### config.mk
export PLATFORM = ihp-sg13g2
export DESIGN_NAME = i2c_byte_master
export DESIGN_NICKNAME = d
export VERILOG_FILES = /design/src/rtl/i2c_master_pkg.sv /design/src/rtl/i2c_quarter_tick.sv /design/src/rtl/i2c_byte_master.sv
export SDC_FILE = /design/constraint.sdc
export NUM_CORES = 1
export LEC_CHECK = 0
export BUFFER_PORTS_ARGS = -buffer_cell sg13g2_buf_4
export CORE_ASPECT_RATIO = 1.5
export CORE_MARGIN = 25
export CORE_UTILIZATION = 40
export DETAILED_ROUTE_END_ITERATION = 7
export MAX_ROUTING_LAYER = Metal4
export PLACE_DENSITY = 0.55
export SLEW_MARGIN = 15
export SYNTH_ARGS = -nofsm -noshare
export SYNTH_HDL_FRONTEND = slang
export SYNTH_SLANG_ARGS = --single-unit
### constraint.sdc
create_clock -name clk_i -period 2.18 [get_ports clk_i]
set_clock_uncertainty 0.1 [all_clocks]
set_input_delay 0.436 -clock clk_i [delete_from_list [all_inputs] [get_ports clk_i]]
set_output_delay 0.436 -clock clk_i [all_outputs]
set_load 0.01 [all_outputs]
### src/rtl/i2c_master_pkg.sv
// Shared types and constants for the command-driven I2C byte master.
package i2c_master_pkg;

  localparam int unsigned QUARTERS      = 4;
  localparam int unsigned BITS_PER_XFER = 9;

  typedef enum logic [1:0] {
    CmdStart = 2'b00,
    CmdWrite = 2'b01,
    CmdRead  = 2'b10,
    CmdStop  = 2'b11
  } cmd_e;

  typedef logic [2:0] state_e;

  localparam state_e StIdle  = 3'd0;
  localparam state_e StHold  = 3'd1;
  localparam state_e StStart = 3'd2;
  localparam state_e StWrite = 3'd3;
  localparam state_e StRead  = 3'd4;
  localparam state_e StStop  = 3'd5;
  localparam state_e StErr   = 3'd6;

endpackage

### src/rtl/i2c_quarter_tick.sv
// SCL quarter-period timebase: divide-by-CLK_DIV counter plus quarter index,
// frozen while a released SCL is still held low by another device.
module i2c_quarter_tick
  import i2c_master_pkg::*;
#(
  parameter int unsigned CLK_DIV = 250
) (
  input  logic       clk_i,
  input  logic       rst_i,
  input  logic       en,
  input  logic       scl_rel,
  input  logic       scl_i,
  output logic       tick,
  output logic [1:0] quarter
);

  localparam logic [15:0] CntMax  = 16'(CLK_DIV - 1);
  localparam logic [1:0]  LastQtr = 2'(QUARTERS - 1);

  logic [15:0] cnt_q;
  logic [1:0]  quarter_q;
  logic        freeze;

  assign freeze  = scl_rel & ~scl_i;
  assign tick    = en & ~freeze & (cnt_q == CntMax);
  assign quarter = quarter_q;

  always_ff @(posedge clk_i or negedge rst_i) begin
    if (!rst_i) begin
      cnt_q     <= '0;
      quarter_q <= '0;
    end else if (!en) begin
      cnt_q     <= '0;
      quarter_q <= '0;
    end else if (!freeze) begin
      if (tick) begin
        cnt_q     <= '0;
        quarter_q <= (quarter_q == LastQtr) ? 2'd0 : quarter_q + 2'd1;
      end else begin
        cnt_q <= cnt_q + 16'd1;
      end
    end
  end

endmodule

### src/rtl/i2c_byte_master.sv
// Command-driven I2C master: one bus primitive (START, WRITE, READ, STOP) per
// accepted command, answered by a single-cycle response pulse.
module i2c_byte_master
  import i2c_master_pkg::*;
#(
  parameter int unsigned CLK_DIV = 250
) (
  input  logic       clk_i,
  input  logic       rst_i,
  input  logic       cmd_valid_i,
  output logic       cmd_ready_o,
  input  logic [1:0] cmd_i,
  input  logic [7:0] wdata_i,
  input  logic       nack_i,
  output logic       rsp_valid_o,
  output logic [7:0] rsp_data_o,
  output logic       rsp_ack_o,
  output logic       rsp_err_o,
  output logic       bus_owned_o,
  input  logic       scl_i,
  input  logic       sda_i,
  output logic       scl_o,
  output logic       sda_o
);

  state_e     state_q, state_d, prior_q, prior_d, base, go;
  logic [3:0] slot_q, slot_d;
  logic [7:0] shift_q, shift_d, rsp_data_q, rsp_data_d;
  logic       nack_q, nack_d, restart_q, restart_d, owned_q, owned_d, ack_q, ack_d;
  logic       rsp_valid_q, rsp_valid_d, rsp_ack_q, rsp_ack_d, rsp_err_q, rsp_err_d;
  logic       tick, active, accept, sample, slot_end, last_slot, legal, scl_hi;
  logic [1:0] quarter;

  i2c_quarter_tick #(
    .CLK_DIV (CLK_DIV)
  ) u_tick (
    .clk_i   (clk_i),
    .rst_i   (rst_i),
    .en      (active),
    .scl_rel (scl_o),
    .scl_i   (scl_i),
    .tick    (tick),
    .quarter (quarter)
  );

  // ERR is a one-cycle detour; decisions are made against the state it came from.
  assign base        = (state_q == StErr) ? prior_q : state_q;
  assign cmd_ready_o = (state_q == StIdle) | (state_q == StHold) | (state_q == StErr);
  assign accept      = cmd_valid_i & cmd_ready_o;
  assign active      = (state_q == StStart) | (state_q == StWrite) |
                       (state_q == StRead)  | (state_q == StStop);
  assign sample      = tick & (quarter == 2'd1);
  assign slot_end    = tick & (quarter == 2'd3);
  assign last_slot   = (slot_q == 4'(BITS_PER_XFER - 1));
  assign scl_hi      = (quarter == 2'd1) | (quarter == 2'd2);

  always_comb begin
    scl_o = 1'b1;
    sda_o = 1'b1;
    case (base)
      StHold: begin
        scl_o = 1'b0;
        sda_o = 1'b0;
      end
      StStart: begin
        scl_o = scl_hi | ((quarter == 2'd0) & ~restart_q);
        sda_o = (quarter == 2'd0) | (quarter == 2'd1);
      end
      StWrite: begin
        scl_o = scl_hi;
        sda_o = last_slot ? 1'b1 : shift_q[7];
      end
      StRead: begin
        scl_o = scl_hi;
        sda_o = last_slot ? nack_q : 1'b1;
      end
      StStop: begin
        scl_o = (quarter != 2'd0);
        sda_o = (quarter == 2'd2) | (quarter == 2'd3);
      end
      default: ;
    endcase
  end

  always_comb begin
    legal = 1'b0;
    go    = StErr;
    unique case (cmd_e'(cmd_i))
      CmdStart: begin legal = 1'b1;              go = StStart; end
      CmdWrite: begin legal = (base == StHold);  go = StWrite; end
      CmdRead:  begin legal = (base == StHold);  go = StRead;  end
      CmdStop:  begin legal = (base == StHold);  go = StStop;  end
    endcase
  end

  always_comb begin
    state_d     = state_q;
    prior_d     = prior_q;
    slot_d      = slot_q;
    shift_d     = shift_q;
    nack_d      = nack_q;
    restart_d   = restart_q;
    owned_d     = owned_q;
    ack_d       = ack_q;
    rsp_valid_d = 1'b0;
    rsp_ack_d   = 1'b0;
    rsp_err_d   = 1'b0;
    rsp_data_d  = rsp_data_q;

    if (accept) begin
      slot_d = '0;
      if (legal) begin
        state_d = go;
        if (go == StStart) begin
          restart_d = (base == StHold);
          owned_d   = 1'b1;
        end
        if (go == StWrite) shift_d = wdata_i;
        if (go == StRead)  nack_d  = nack_i;
      end else begin
        state_d     = StErr;
        prior_d     = base;
        rsp_valid_d = 1'b1;
        rsp_err_d   = 1'b1;
      end
    end else if (state_q == StErr) begin
      state_d = prior_q;
    end else if (slot_end) begin
      case (state_q)
        StStart: begin
          state_d     = StHold;
          rsp_valid_d = 1'b1;
        end
        StStop: begin
          state_d     = StIdle;
          owned_d     = 1'b0;
          rsp_valid_d = 1'b1;
        end
        StWrite, StRead: begin
          if (last_slot) begin
            state_d     = StHold;
            rsp_valid_d = 1'b1;
            if (state_q == StWrite) rsp_ack_d = ack_q;
            else                    rsp_data_d = shift_q;
          end else begin
            slot_d = slot_q + 4'd1;
            if (state_q == StWrite) shift_d = {shift_q[6:0], 1'b0};
          end
        end
        default: ;
      endcase
    end else if (sample) begin
      if (state_q == StRead && !last_slot) shift_d = {shift_q[6:0], sda_i};
      if (state_q == StWrite && last_slot) ack_d = ~sda_i;
    end
  end

  always_ff @(posedge clk_i or negedge rst_i) begin
    if (!rst_i) begin
      state_q     <= StIdle;
      prior_q     <= StIdle;
      slot_q      <= '0;
      shift_q     <= '0;
      nack_q      <= 1'b0;
      restart_q   <= 1'b0;
      owned_q     <= 1'b0;
      ack_q       <= 1'b0;
      rsp_valid_q <= 1'b0;
      rsp_ack_q   <= 1'b0;
      rsp_err_q   <= 1'b0;
      rsp_data_q  <= '0;
    end else begin
      state_q     <= state_d;
      prior_q     <= prior_d;
      slot_q      <= slot_d;
      shift_q     <= shift_d;
      nack_q      <= nack_d;
      restart_q   <= restart_d;
      owned_q     <= owned_d;
      ack_q       <= ack_d;
      rsp_valid_q <= rsp_valid_d;
      rsp_ack_q   <= rsp_ack_d;
      rsp_err_q   <= rsp_err_d;
      rsp_data_q  <= rsp_data_d;
    end
  end

  assign rsp_valid_o = rsp_valid_q;
  assign rsp_ack_o   = rsp_ack_q;
  assign rsp_err_o   = rsp_err_q;
  assign rsp_data_o  = rsp_data_q;
  assign bus_owned_o = owned_q;

endmodule

* Word-level counts from Yosys, hierarchy flattened *
Cells that the tools add are included.

storage, ports and cells
  flip-flop bits (word level) = 51
  input bits = 16
  output and inout port bits = 15
  word-level logic and storage cells = 157

operators by class
  $add $sub $neg = 3
  equal/unequal tests = 33
  mux-type cells = 54
  bitwise operators = 25
  reduce and logical (&&, ||, !) cells = 28

operators with widths
  operator                                               number
  two-way mux 8 bit                                      10
  two-way mux 16 bit                                     3
  two-way mux 1 bit                                      20
  two-way mux 4 bit                                      5
  equality test 3 x 2 -> 1 bit (second input constant)   6
  equality test 3 bit (second input constant)            6
  two-way mux 3 bit                                      6
  adder 16 x 1 -> 16 bit (second input constant)         1
  equality test 16 x 8 -> 1 bit (second input constant)  1
  one-hot mux 3 bit (4 select lines)                     1
  AND reduction 5 bit                                    2
  NOT 1 bit                                              9
  bitwise OR 1 bit                                       9
  one-hot mux 3 bit (3 select lines)                     1
  AND reduction 3 bit                                    3
  nonzero test 3 bit                                     3
  equality test 2 bit (second input constant)            4
  two-way mux 2 bit                                      4
  != test 2 bit (second input constant)                  4
  AND reduction 8 bit                                    1
  nonzero test 2 bit                                     4
  AND 1 bit                                              7
  equality test 3 x 1 -> 1 bit (second input constant)   2
  != test 2 x 1 -> 1 bit (second input constant)         3
  20 further kinds                                       28

* Longest topological paths before layout *
Gate-level depths: netlist of run 1.

  word-level depth = 14
  mapped depth = 9
  gate-level depth less buffers = 6

* By module *
From an unflattened synthesis of run 1, not the netlist that was laid out.

second synthesis, totals
  cells, all modules = 292
  area total of the unflattened synthesis = 5118.3 sq um

modules (own cells, without submodules)
  module            times used  cells an instance  area each (sq um)  seq. area each (sq um)
  i2c_byte_master   1           184                3260.4             1616.6
  i2c_quarter_tick  1           108                1857.9             881.8

* Worst setup path before layout of run 1 *
OpenSTA, ideal clock, no wires.

  path kind = register to register
  from = register state_q[2]
  to = register rsp_data_q[0], in the netlist rsp_data_o[0]
  setup time = 122 ps
  arrival = 1309 ps
  required time = 1958 ps
  setup slack = 649 ps
  stages on the path, launching flop included = 6
  buffers on the path = 0
  period minus slack after synthesis = 1531 ps
  cell sequence = dfrbpq_1 xnor2_1 or4_1 or3_1 nor4_2 mux2_1

between the ends
  cells in the longest elaborated chain, start to end = 11
  elaborated cells on any way between the ends = 31
  those cells by class = eq/ne: 11; mux: 2; bitwise: 14; reduce/logical: 4

RTL lines
  item                                                                        line                                                                  source
  from (decl)                                                                 i2c_byte_master.sv:26                                                 state_e state_q, state_d, prior_q, prior_d, base, go;
  from (signal assigned)                                                      i2c_byte_master.sv:160                                                state_q <= StIdle;
  from (signal assigned)                                                      i2c_byte_master.sv:173                                                state_q <= state_d;
  equality test 3 bit                                                         i2c_byte_master.sv:47, i2c_byte_master.sv:48, i2c_byte_master.sv:126
  two-way mux 3 bit                                                           i2c_byte_master.sv:47                                                 assign base = (state_q == StErr) ? prior_q : state_q;
  equality test 3 bit / equality test 3 x 2 -> 1 bit (equally long branches)  i2c_byte_master.sv:60                                                 case (base)
  OR reduction 2 bit (no line)                                                n/a
  one-hot mux 1 bit (4 select lines)                                          i2c_byte_master.sv:60
  AND 1 bit                                                                   i2c_quarter_tick.sv:24                                                assign freeze = scl_rel & ~scl_i;
  NOT 1 bit                                                                   i2c_quarter_tick.sv:25                                                assign tick = en & ~freeze & (cnt_q == CntMax);
  AND 1 bit (2 in a row)                                                      i2c_quarter_tick.sv:25
  AND 1 bit                                                                   i2c_byte_master.sv:53                                                 assign slot_end = tick & (quarter == 2'd3);
  AND reduction 6 bit (no line) *                                             n/a
  to (signal assigned)                                                        i2c_byte_master.sv:184                                                rsp_data_q <= rsp_data_d;
  to (decl)                                                                   i2c_byte_master.sv:28                                                 logic [7:0] shift_q, shift_d, rsp_data_q, rsp_data_d;

Every way passes the cells marked *; elsewhere a longest branch is shown, timed or not.
A chain may end at the register's enable or synchronous reset.

* Worst setup path in the final report of run 1 *
  from = register state_q[0]
  to = output scl_o

between the ends
  cells in the longest elaborated chain, start to end = 5
  elaborated cells on any way between the ends = 9
  those cells by class = eq/ne: 6; mux: 2; reduce/logical: 1

RTL lines
  item                                                                        line                   source
  equality test 3 bit                                                         i2c_byte_master.sv:47
  two-way mux 3 bit *                                                         i2c_byte_master.sv:47
  equality test 3 bit / equality test 3 x 2 -> 1 bit (equally long branches)  i2c_byte_master.sv:60
  OR reduction 2 bit (no line)                                                n/a
  one-hot mux 1 bit (4 select lines) *                                        i2c_byte_master.sv:60
  to (decl)                                                                   i2c_byte_master.sv:22  output logic scl_o,

Marks and branches as above.

==> run metrics, run 1 <==
Max-slew headroom 0.836; CTS Buf Count 9; core footprint roughly 13000 µm²; vias in the first global route about 2600; final wirelength ~11 mm; port buffer count 30; Routed Antenna Nets 0; count of cell types in the netlist 32; max-cap viol count 0; RSZ-0062 raised after global routing no; root buf cell buf_8; tap cell count 0; FMAX 0.504 GHz; status finished clean; final hold viol count 0; DR vias/cell around 6.5; Clk Latency, worst-skew pair 0.18 ns; initial DRC count 161; WL/cell between 20 and 30 µm; Clock Tree Buf Depth 2; R2R setup slack ~0.28 ns; Startpoint Class flip-flop; first-pass GRT wire length roughly 17 mm; filler cell count in the final layout between 800 and 900; CP arrival approximately 1.5 ns; cts repair resizes 0; clock slew at reported path FFs 0.03 ns; share of cells above drive strength 1 0.111; Ant. Diodes 0; initial antenna violation count 0; largest net degree at the start of global routing 9; worst-margin pin slew 0.412 ns; Pre-Repair DR Iteration Count 4; grt total ovfl 0; top cells by area, synth dfrbpq_1 (46%), mux2_1 (10%), o21ai_1 (4.9%); hold_buf cts 0; hpwl dp about 8.5 mm; CTS tree built; final setup fails 0; Seq/Total Area, Yosys 0.464; Mapped Avg Cell Area between 15 and 20 µm²; routed length on Metal3 roughly 4.0 mm; Syn Std Cell Area roughly 5400 µm²; Critical Path RT 1.64 ns; syn_nets 338; min-delay worst type reg -> reg; Final Hold Slack between 0.2 and 0.25 ns; CP Capture Type primary output; PwrDens 445 nW/µm²; Metal2 WL approximately 6.2 mm; Worst VDD drop between 3 and 4 mV; Die Ht between 150 and 200 µm; Cells after Synth 322; Synth top area share 0.464; Final Slew Violations 0; # H-tree levels 3; # rows 37; uppermost layer routed Metal4; # nets final between 400 and 500; max-fanout violation count 0; Leak roughly 460 nW; global-route usage over all layers 0.0752; Ys Warns 1; initial core utilization 0.409; final period demand of the worst path ~2 ns; Die X-Extent approximately 140 µm; Die ar. around 28000 µm²; Vias roughly 2500; crit-path max FO 7; final worst path period share 0.910; setup bufs post-CTS 0; clock sink count a little over 50; cell taking the most area after synthesis dfrbpq_1; synthesis-stage register bit count 51; critical path type reg -> out; # DRC 0; RePlAce Congestion between 0.5 and 0.6; Metal4 wire len 442 µm; I/O pin count 31; Layout area overhead 14.5%; setup TNS 0 ns
-- final timing paths --
| check | end | cells after the start | from |
|---|---|---|---|
| min | bus_owned_o | 2 | bus_owned_o |
| min reg2reg | bus_owned_o | 2 | bus_owned_o |
| max reg2reg | u_tick.cnt_q[2] | 10 | state_q[0] |
| max in group asynchronous | shift_q[3] | 3 | rst_i |
| max | scl_o | 7 | state_q[0] |
| min in group asynchronous | slot_q[1] | 1 | rst_i |
-- worst max-delay path, cell delays in order, from the launching register on --
cell      delay [ns]
dfrbpq_1        0.22
buf_1           0.14
nor2b_1         0.13
a21oi_1         0.15
a221oi_1        0.30
or3_1           0.20
inv_1           0.05
buf_4           0.08
-- report_power, final --
part,total [mW],internal (mW),switching (mW)
Sequential,1.52,1.44,0.0833
Clock,0.553,0.311,0.241
Combinational,0.665,0.284,0.381
Total,2.74,2.03,0.706
-- flip-flops by register name, summed over array words and instances (netlist names) --
name / flops
restart_q: 1
prior_q: 3
bus_owned_o: 1
rsp_valid_o: 1
u_tick.cnt_q: 16
slot_q: 4
state_q: 3
u_tick.quarter: 2
shift_q: 8
rsp_err_o: 1
rsp_ack_o: 1
ack_q: 1
nack_q: 1
rsp_data_o: 8
-- cell type report --
| class | count | area [µm²] | share of cell area |
|---|---|---|---|
| clock buffers | 9 | 212 | 0.0345 |
| clock inverters | 5 | 27.2 | 0.00442 |
| inverters | 21 | 114 | 0.0186 |
| multi-input cells | 233 | 2590 | 0.420 |
| flip-flops and latches | 51 | 2500 | 0.406 |
| repair buffers | 69 | 719 | 0.117 |
-- through the flow --
step,utilization,std cells,worst slack (ns),area (µm²),total power [mW]
2_1_floorplan,-,322,0.649,5380,1.97
3_3_place_gp,0.450,374,0.332,5920,2.20
3_5_place_dp,0.450,374,0.302,5920,2.20
4_1_cts,0.468,388,0.196,6160,2.76
5_1_grt,0.468,388,0.0752,6160,2.89
6_report,0.468,388,0.196,6160,2.74
-- layer usage --
layer / global-route usage / vias to the layer above
Metal2: 0.158 / 1149
Metal3: 0.0696 / 56
Metal1: - / 1334
Metal5: - / -
Metal4: 0 / 0
-- Yosys cell counts (all sizes together) --
library cell,n
xnor2,3
and4,6
nand2b,2
a21o,5
buf,17
nor2,20
nand3,9
or3,6
xor2,1
dfrbpq,51
inv,21
nand3b,4
nor3,12
or2,6
a22oi,2
a221oi,9
and2,7
nand2,18
a21oi,23
nand4,9
nor2b,13
and3,5
o21ai,29
or4,9
nor4,5
mux2,30
-- cells by family after synthesis --
logic type / synth area share
simple gates: 0.241
compound gates: 0.128
flops: 0.464
buf+inv: 0.0543
mux: 0.101
xor+xnor: 0.0108
-- cells in the final DEF (no fill, tap or decap) --
| cell | instances |
|---|---|
| dfrbpq_1 | 51 |
| buf_1 | 39 |
| mux2_1 | 30 |
| buf_4 | 30 |
| o21ai_1 | 29 |
| inv_1 | 26 |
| a21oi_1 | 23 |
| nor2_1 | 20 |
| nand2_1 | 18 |
| nor2b_1 | 13 |
| nor3_1 | 11 |
| a221oi_1 | 9 |
| or4_1 | 9 |
| nand4_1 | 9 |
| nand3_1 | 9 |
| buf_8 | 9 |
| and2_1 | 7 |
| or2_1 | 6 |
| or3_1 | 6 |
| and4_1 | 6 |
| a21o_1 | 5 |
| nand3b_1 | 4 |
| nor4_1 | 4 |
| xnor2_1 | 3 |
| and3_1 | 3 |
| nand2b_1 | 2 |
| a22oi_1 | 2 |
| and3_2 | 2 |
| nor3_2 | 1 |
| nor4_2 | 1 |
| xor2_1 | 1 |
No activity file was read; power rests on OpenSTA's default activity.
==> run 2, diff against run 1 <==
==> constraint.sdc (replaced) <==
create_clock -name clk_i -period 2.18 [get_ports clk_i]
set_clock_uncertainty 0.1 [all_clocks]
set_input_delay 0.436 -clock clk_i [delete_from_list [all_inputs] [get_ports clk_i]]
set_output_delay 0.436 -clock clk_i [all_outputs]
set_load 0.05 [all_outputs]
==> run metrics, run 2 (synthesized netlist as in run 1, its figures left out) <==
status finished clean; Max-slew headroom 0.843 (+0.00708); worst path cell trace buf_1 -> nor2b_1 -> a21oi_1 -> a221oi_1 -> or3_1 -> inv_1 -> buf_4; DR vias/cell 6.54 (about the same); hpwl dp 8.36 mm (-1.7%); crit-path max FO 7 (unchanged); Clk Latency, worst-skew pair 0.18 ns (about the same); initial DRC count 170 (+5.6%); # H-tree levels 3 (unchanged); Startpoint Class flip-flop; reg2reg path depth 10 (unchanged); clock slew at reported path FFs 0.03 ns (about the same); grt total ovfl 0 (unchanged); Critical Path Source state_q[2]; most common library cell in the layout ignoring fill and taps dfrbpq_1; CP max stage cell dfrbpq_1; clock sink count 51 (unchanged); WL/cell 27.3 µm (-0.67%); Worst VDD drop 4.34 mV (+38%); worst-margin pin slew 0.394 ns (-0.0178 ns); RePlAce Congestion 0.570 (-0.14%); # DRC 0 (unchanged); CP arrival 1.42 ns (-0.03 ns); initial antenna violation count 0 (unchanged); CTS tree built; critical path type reg -> out; Routed Antenna Nets 0 (unchanged); global-route usage over all layers 0.0755 (+0.000299); port buffer count 30 (unchanged); Clock Tree Buf Depth 2 (unchanged); max-cap viol count 0 (unchanged); final wirelength 10.6 mm (-0.67%); final period demand of the worst path 1.96 ns (-0.0231 ns); Power Total 2.82 mW (+3.0%); FMAX 0.510 GHz (+1.2%); cts repair resizes 0 (unchanged); root buf cell buf_8; core footprint 13200 µm² (unchanged); first-pass GRT wire length 17.1 mm (+1.8%); I/O pin count 31 (unchanged); placed insts 373 (-0.27%); Final Slew Violations 0 (unchanged); Critical Path RT 1.64 ns (about the same); Ant. Diodes 0 (unchanged); final hold viol count 0 (unchanged); setup TNS 0 ns (unchanged); max reg flops 16 (unchanged); critical path's largest stage delay 0.23 ns (-0.07 ns); share of cells above drive strength 1 0.119 (+0.00773); Reg with most FFs u_tick.cnt_q; tap cell count 0 (unchanged); R2R setup slack 0.27 ns (about the same); max-fanout violation count 0 (unchanged); RR Endpoint u_tick.cnt_q[1]; min-delay worst type reg -> reg; final worst path period share 0.899 (-0.0106); initial core utilization 0.409 (unchanged); Pre-Repair DR Iteration Count 4 (unchanged); origin of the critical flop-to-flop path state_q[2]; final setup fails 0 (unchanged); Critical Path End scl_o; Die X-Extent 145 µm (unchanged); PwrDens 457 nW/µm² (+2.8%); RSZ-0062 raised after global routing no; Leak 465 nW (+0.86%); commonest cells after routing, fill and taps aside dfrbpq_1 (51), buf_1 (36), buf_4 (31), mux2_1 (30), o21ai_1 (29); Die ar. 27800 µm² (unchanged); # nets final 401 (unchanged); # rows 37 (unchanged); Vias 2537 (-0.079%); CTS Buf Count 9 (unchanged); Layout area overhead 14.7%; vias in the first global route 2612 (+2.0%); CP Capture Type primary output; largest net degree at the start of global routing 9 (unchanged); Non-Filler Instances 388 (unchanged); Die Ht 192 µm (unchanged)
==> run 2: changes by cell type in the layout (fill, tap and decap cells not counted) <==
cell | before | now
buf_1 | 39 | 36
buf_2 | 0 | 2
buf_4 | 30 | 31
==> run 2: how the worst min path moves through the flow <==
stage | from | to | slack [ns] | cells after the start
2_1_floorplan | ack_q | rsp_ack_o | 0.16 | 2
3_3_place_gp | bus_owned_o | bus_owned_o | 0.20 | 2
3_5_place_dp | bus_owned_o | bus_owned_o | 0.20 | 2
4_1_cts | bus_owned_o | bus_owned_o | 0.21 | 2
5_1_grt | rsp_data_o[2] | rsp_data_o[2] | 0.23 | 1
6_report | bus_owned_o | bus_owned_o | 0.20 | 2
==> run 2: per-stage QoR <==
step | utilization | setup WS [ns] | hold WS (ns) | area [µm²]
floorplan | - | 0.635 | 0.164 | 5380
global placement | 0.450 | 0.339 | 0.198 | 5920
detailed placement | 0.450 | 0.262 | 0.197 | 5920
CTS | 0.468 | 0.0899 | 0.210 | 6160
global route | 0.469 | 0.0755 | 0.228 | 6170
finish | 0.469 | 0.220 | 0.205 | 6170
==> run 2: what timing repair did <==
| action | in CTS | in global routing |
|---|---|---|
| setup buffers | 0 | 1 |
| endpoints found under the hold margin | 0 | 0 |
| hold buffers | 0 | 0 |
| setup endpoints to repair | 0 | 1 |
==> run 2: where the power goes <==
group          total (mW)  switching (mW)  internal [mW]
registers            1.51          0.0772           1.44
logic               0.747           0.455          0.292
clock network       0.560           0.248          0.311
==> run 2: metal layers <==
metal,vias up,wire [µm],track usage,share of wire
Metal5,-,0,-,0
Metal1,1335,-,-,-
Metal2,1158,6260,0.158,0.59
Metal4,0,335,0,0.032
Metal3,44,3990,0.0705,0.38
==> run 2: area by class of cell <==
class | count | area (µm²)
timing repair buffer | 69 | 729
sequential | 51 | 2500
fill | 795 | 6990
clock buffer | 9 | 212
multi-input combinational | 233 | 2590
inverter | 21 | 114
clock inverter | 5 | 27.2
==> run 2: critical path, delay by kind of cell (launching register included) <==
kind                   cells  cell delay, ns
AND/OR/NAND/NOR            2            0.35
AO/OA/AOI/OAI              2            0.34
buffers and inverters      3            0.32
flip-flops                 1            0.23
==> run 3, diff against run 2 <==
--- a/config.mk
+++ b/config.mk
@@ -8,10 +8,10 @@
 export BUFFER_PORTS_ARGS = -buffer_cell sg13g2_buf_4
 export CORE_ASPECT_RATIO = 1.5
 export CORE_MARGIN = 25
-export CORE_UTILIZATION = 40
+export CORE_UTILIZATION = 31
 export DETAILED_ROUTE_END_ITERATION = 7
 export MAX_ROUTING_LAYER = Metal4
-export PLACE_DENSITY = 0.55
+export PLACE_DENSITY = 0.45
 export SLEW_MARGIN = 15
 export SYNTH_ARGS = -nofsm -noshare
 export SYNTH_HDL_FRONTEND = slang
==> constraint.sdc (replaced) <==
create_clock -name clk_i -period 2 [get_ports clk_i]
set_clock_uncertainty 0.1 [all_clocks]
set_input_delay 0.4 -clock clk_i [delete_from_list [all_inputs] [get_ports clk_i]]
set_output_delay 0.4 -clock clk_i [all_outputs]
set_load 0.05 [all_outputs]
==> run metrics, run 3 (synthesized netlist as in run 1, its figures left out) <==
status finished clean; Switching Fraction 0.276 (-0.000700); PwrDens 500 nW/µm² (+9.3%); first-pass GRT wire length 17.7 mm (+3.9%); Layout area overhead 15.3%; initial DRC count 130 (-24%); Power Total 3.10 mW (+9.9%); DR vias/cell 6.69 (+2.2%); global-route usage over all layers 0.0666 (-0.00889); clock slew at reported path FFs 0.03 ns (about the same); RePlAce Congestion 0.580 (+1.7%); final wirelength 11.2 mm (+5.8%); worst path cell trace buf_1 -> nor2b_2 -> a21oi_1 -> a221oi_1 -> buf_2 -> or3_1 -> inv_1 -> buf_4; # nets final 401 (unchanged); Vias 2594 (+2.2%); FMAX 0.537 GHz; vias in the first global route 2639 (+1.0%); Post-Place Worst Slack 0.133 ns (-0.128 ns); hold_buf cts 0 (unchanged); Startpoint Class flip-flop; tap cell count 0 (unchanged); initial core utilization 0.317 (-0.0923); CP arrival 1.36 ns (-0.06 ns); # rows 42 (+14%); share of cells above drive strength 1 0.134 (+0.0155); Ant. Diodes 0 (unchanged); Final Slew Violations 0 (unchanged); GR Util Metal2 0.129 (-0.0290); Int Pwr 2.24 mW (+10%); Finished Core Util 0.365 (-0.104); Placement Cell Area 5940 µm² (+0.34%); CP Capture Type primary output; setup TNS 0 ns (unchanged); Non-Filler Instances 388 (unchanged); crit-path max FO 6 (-1); hpwl dp 8.90 mm (+6.5%); Clock Tree Buf Depth 2 (unchanged); min-delay worst type reg -> reg; Critical Path RT 1.50 ns (-0.14 ns); Max-slew headroom 0.857 (+0.0144); max reg flops 16 (unchanged); # DRC 0 (unchanged); Final Hold Slack 0.210 ns (+0.00579 ns); initial antenna violation count 0 (unchanged); Leak 697 nW (+50%); max-fanout violation count 0 (unchanged); Worst VDD drop 4.46 mV (+2.8%); Metal3 Usage GRT 0.0703 (-0.000231); port buffer count 30 (unchanged); final hold viol count 0 (unchanged); Metal4 Resource Use GR 0 (unchanged); I/O pin count 31 (unchanged); critical path's largest stage delay 0.22 ns (about the same); core footprint 17000 µm² (+29%); WL/cell 28.9 µm (+5.8%); root buf cell buf_8; Die ar. 33300 µm² (+20%); CTS tree built; # H-tree levels 3 (unchanged); critical path type reg -> out; Die Ht 211 µm (+10%); Reg with most FFs u_tick.cnt_q; final worst path period share 0.931; Pre-Repair DR Iteration Count 4 (unchanged); placed insts 372 (-0.27%); Die X-Extent 158 µm (+8.9%); filler cell count in the final layout 1119 (+41%); busiest grt layer Metal2; commonest cells after routing, fill and taps aside dfrbpq_1 (51), buf_4 (32), buf_1 (31), mux2_1 (30), o21ai_1 (29); final setup fails 0 (unchanged); worst-margin pin slew 0.358 ns (-0.0360 ns); Seq pwr share 0.533 (-0.004); switching power 855 µW (+9.6%); fin worst setup slack 0.137 ns (-0.0822 ns); grt total ovfl 0 (unchanged); Clk Latency, worst-skew pair 0.18 ns (about the same); RSZ-0062 raised after global routing no; clock sink count 51 (unchanged); CTS Buf Count 9 (unchanged); final period demand of the worst path approximately 1.9 ns; Finished Cell Area 6200 µm² (+0.53%); most common library cell in the layout ignoring fill and taps dfrbpq_1; largest net degree at the start of global routing 9 (unchanged); Routed Antenna Nets 0 (unchanged); Comb power frac 0.273 (+0.008); power share of the clock group 0.194 (-0.004); CP max stage cell dfrbpq_1; max-cap viol count 0 (unchanged)
run 3: cell count changes in the layout (fill, tap and decap cells not counted):
cell / before / now
buf_1: 36 / 31
buf_2: 2 / 5
nor2b_2: 0 / 1
buf_4: 31 / 32
nor2b_1: 13 / 12
buf_8: 9 / 10
run 3: area by class of cell:
type	count	area, µm²	area share
sequential	51	2500	0.403
clock inverter	5	27.2	0.00439
multi-input combinational	233	2590	0.418
inverter	21	114	0.0184
clock buffer	9	212	0.0342
timing repair buffer	69	758	0.122
run 3: path summary, 6_finish.rpt:
kind	from	endpoint	slack, ns	depth (start not counted)
max	state_q[2]	scl_o	0.14	8
min	bus_owned_o	bus_owned_o	0.21	2
max reg2reg	state_q[2]	u_tick.cnt_q[1]	0.24	10
min reg2reg	bus_owned_o	bus_owned_o	0.21	2
max in group asynchronous	rst_i	u_tick.cnt_q[5]	0.97	3
min in group asynchronous	rst_i	shift_q[3]	0.34	1
run 3: metal layers:
metal   vias to the layer above  wire, µm
Metal1                     1334         -
Metal2                     1203      6200
Metal3                       57      4640
Metal4                        0       364
Metal5                        -         0
run 3: repair_timing:
item / in CTS / in global routing
gates resized for setup: 0 / 1
pin swaps: 1 / 1
endpoints found under the setup margin: 1 / 4
endpoints found under the hold margin: 0 / 0
setup buffers: 0 / 2
run 3: critical path, delay by kind of cell, from the launching register on:
kind,cells,cell delay (ns)
AO/OA/AOI/OAI,2,0.28
buffers and inverters,4,0.41
flip-flops,1,0.22
AND/OR/NAND/NOR,2,0.27
run 3: power by group through the flow:
stage               clock network (mW)  registers, mW  logic, mW
floorplan                            0           1.66      0.566
global placement                     0           1.67      0.835
detailed placement                   0           1.66      0.834
CTS                              0.626           1.65      0.835
global route                     0.664           1.67      0.943
finish                           0.602           1.65      0.845
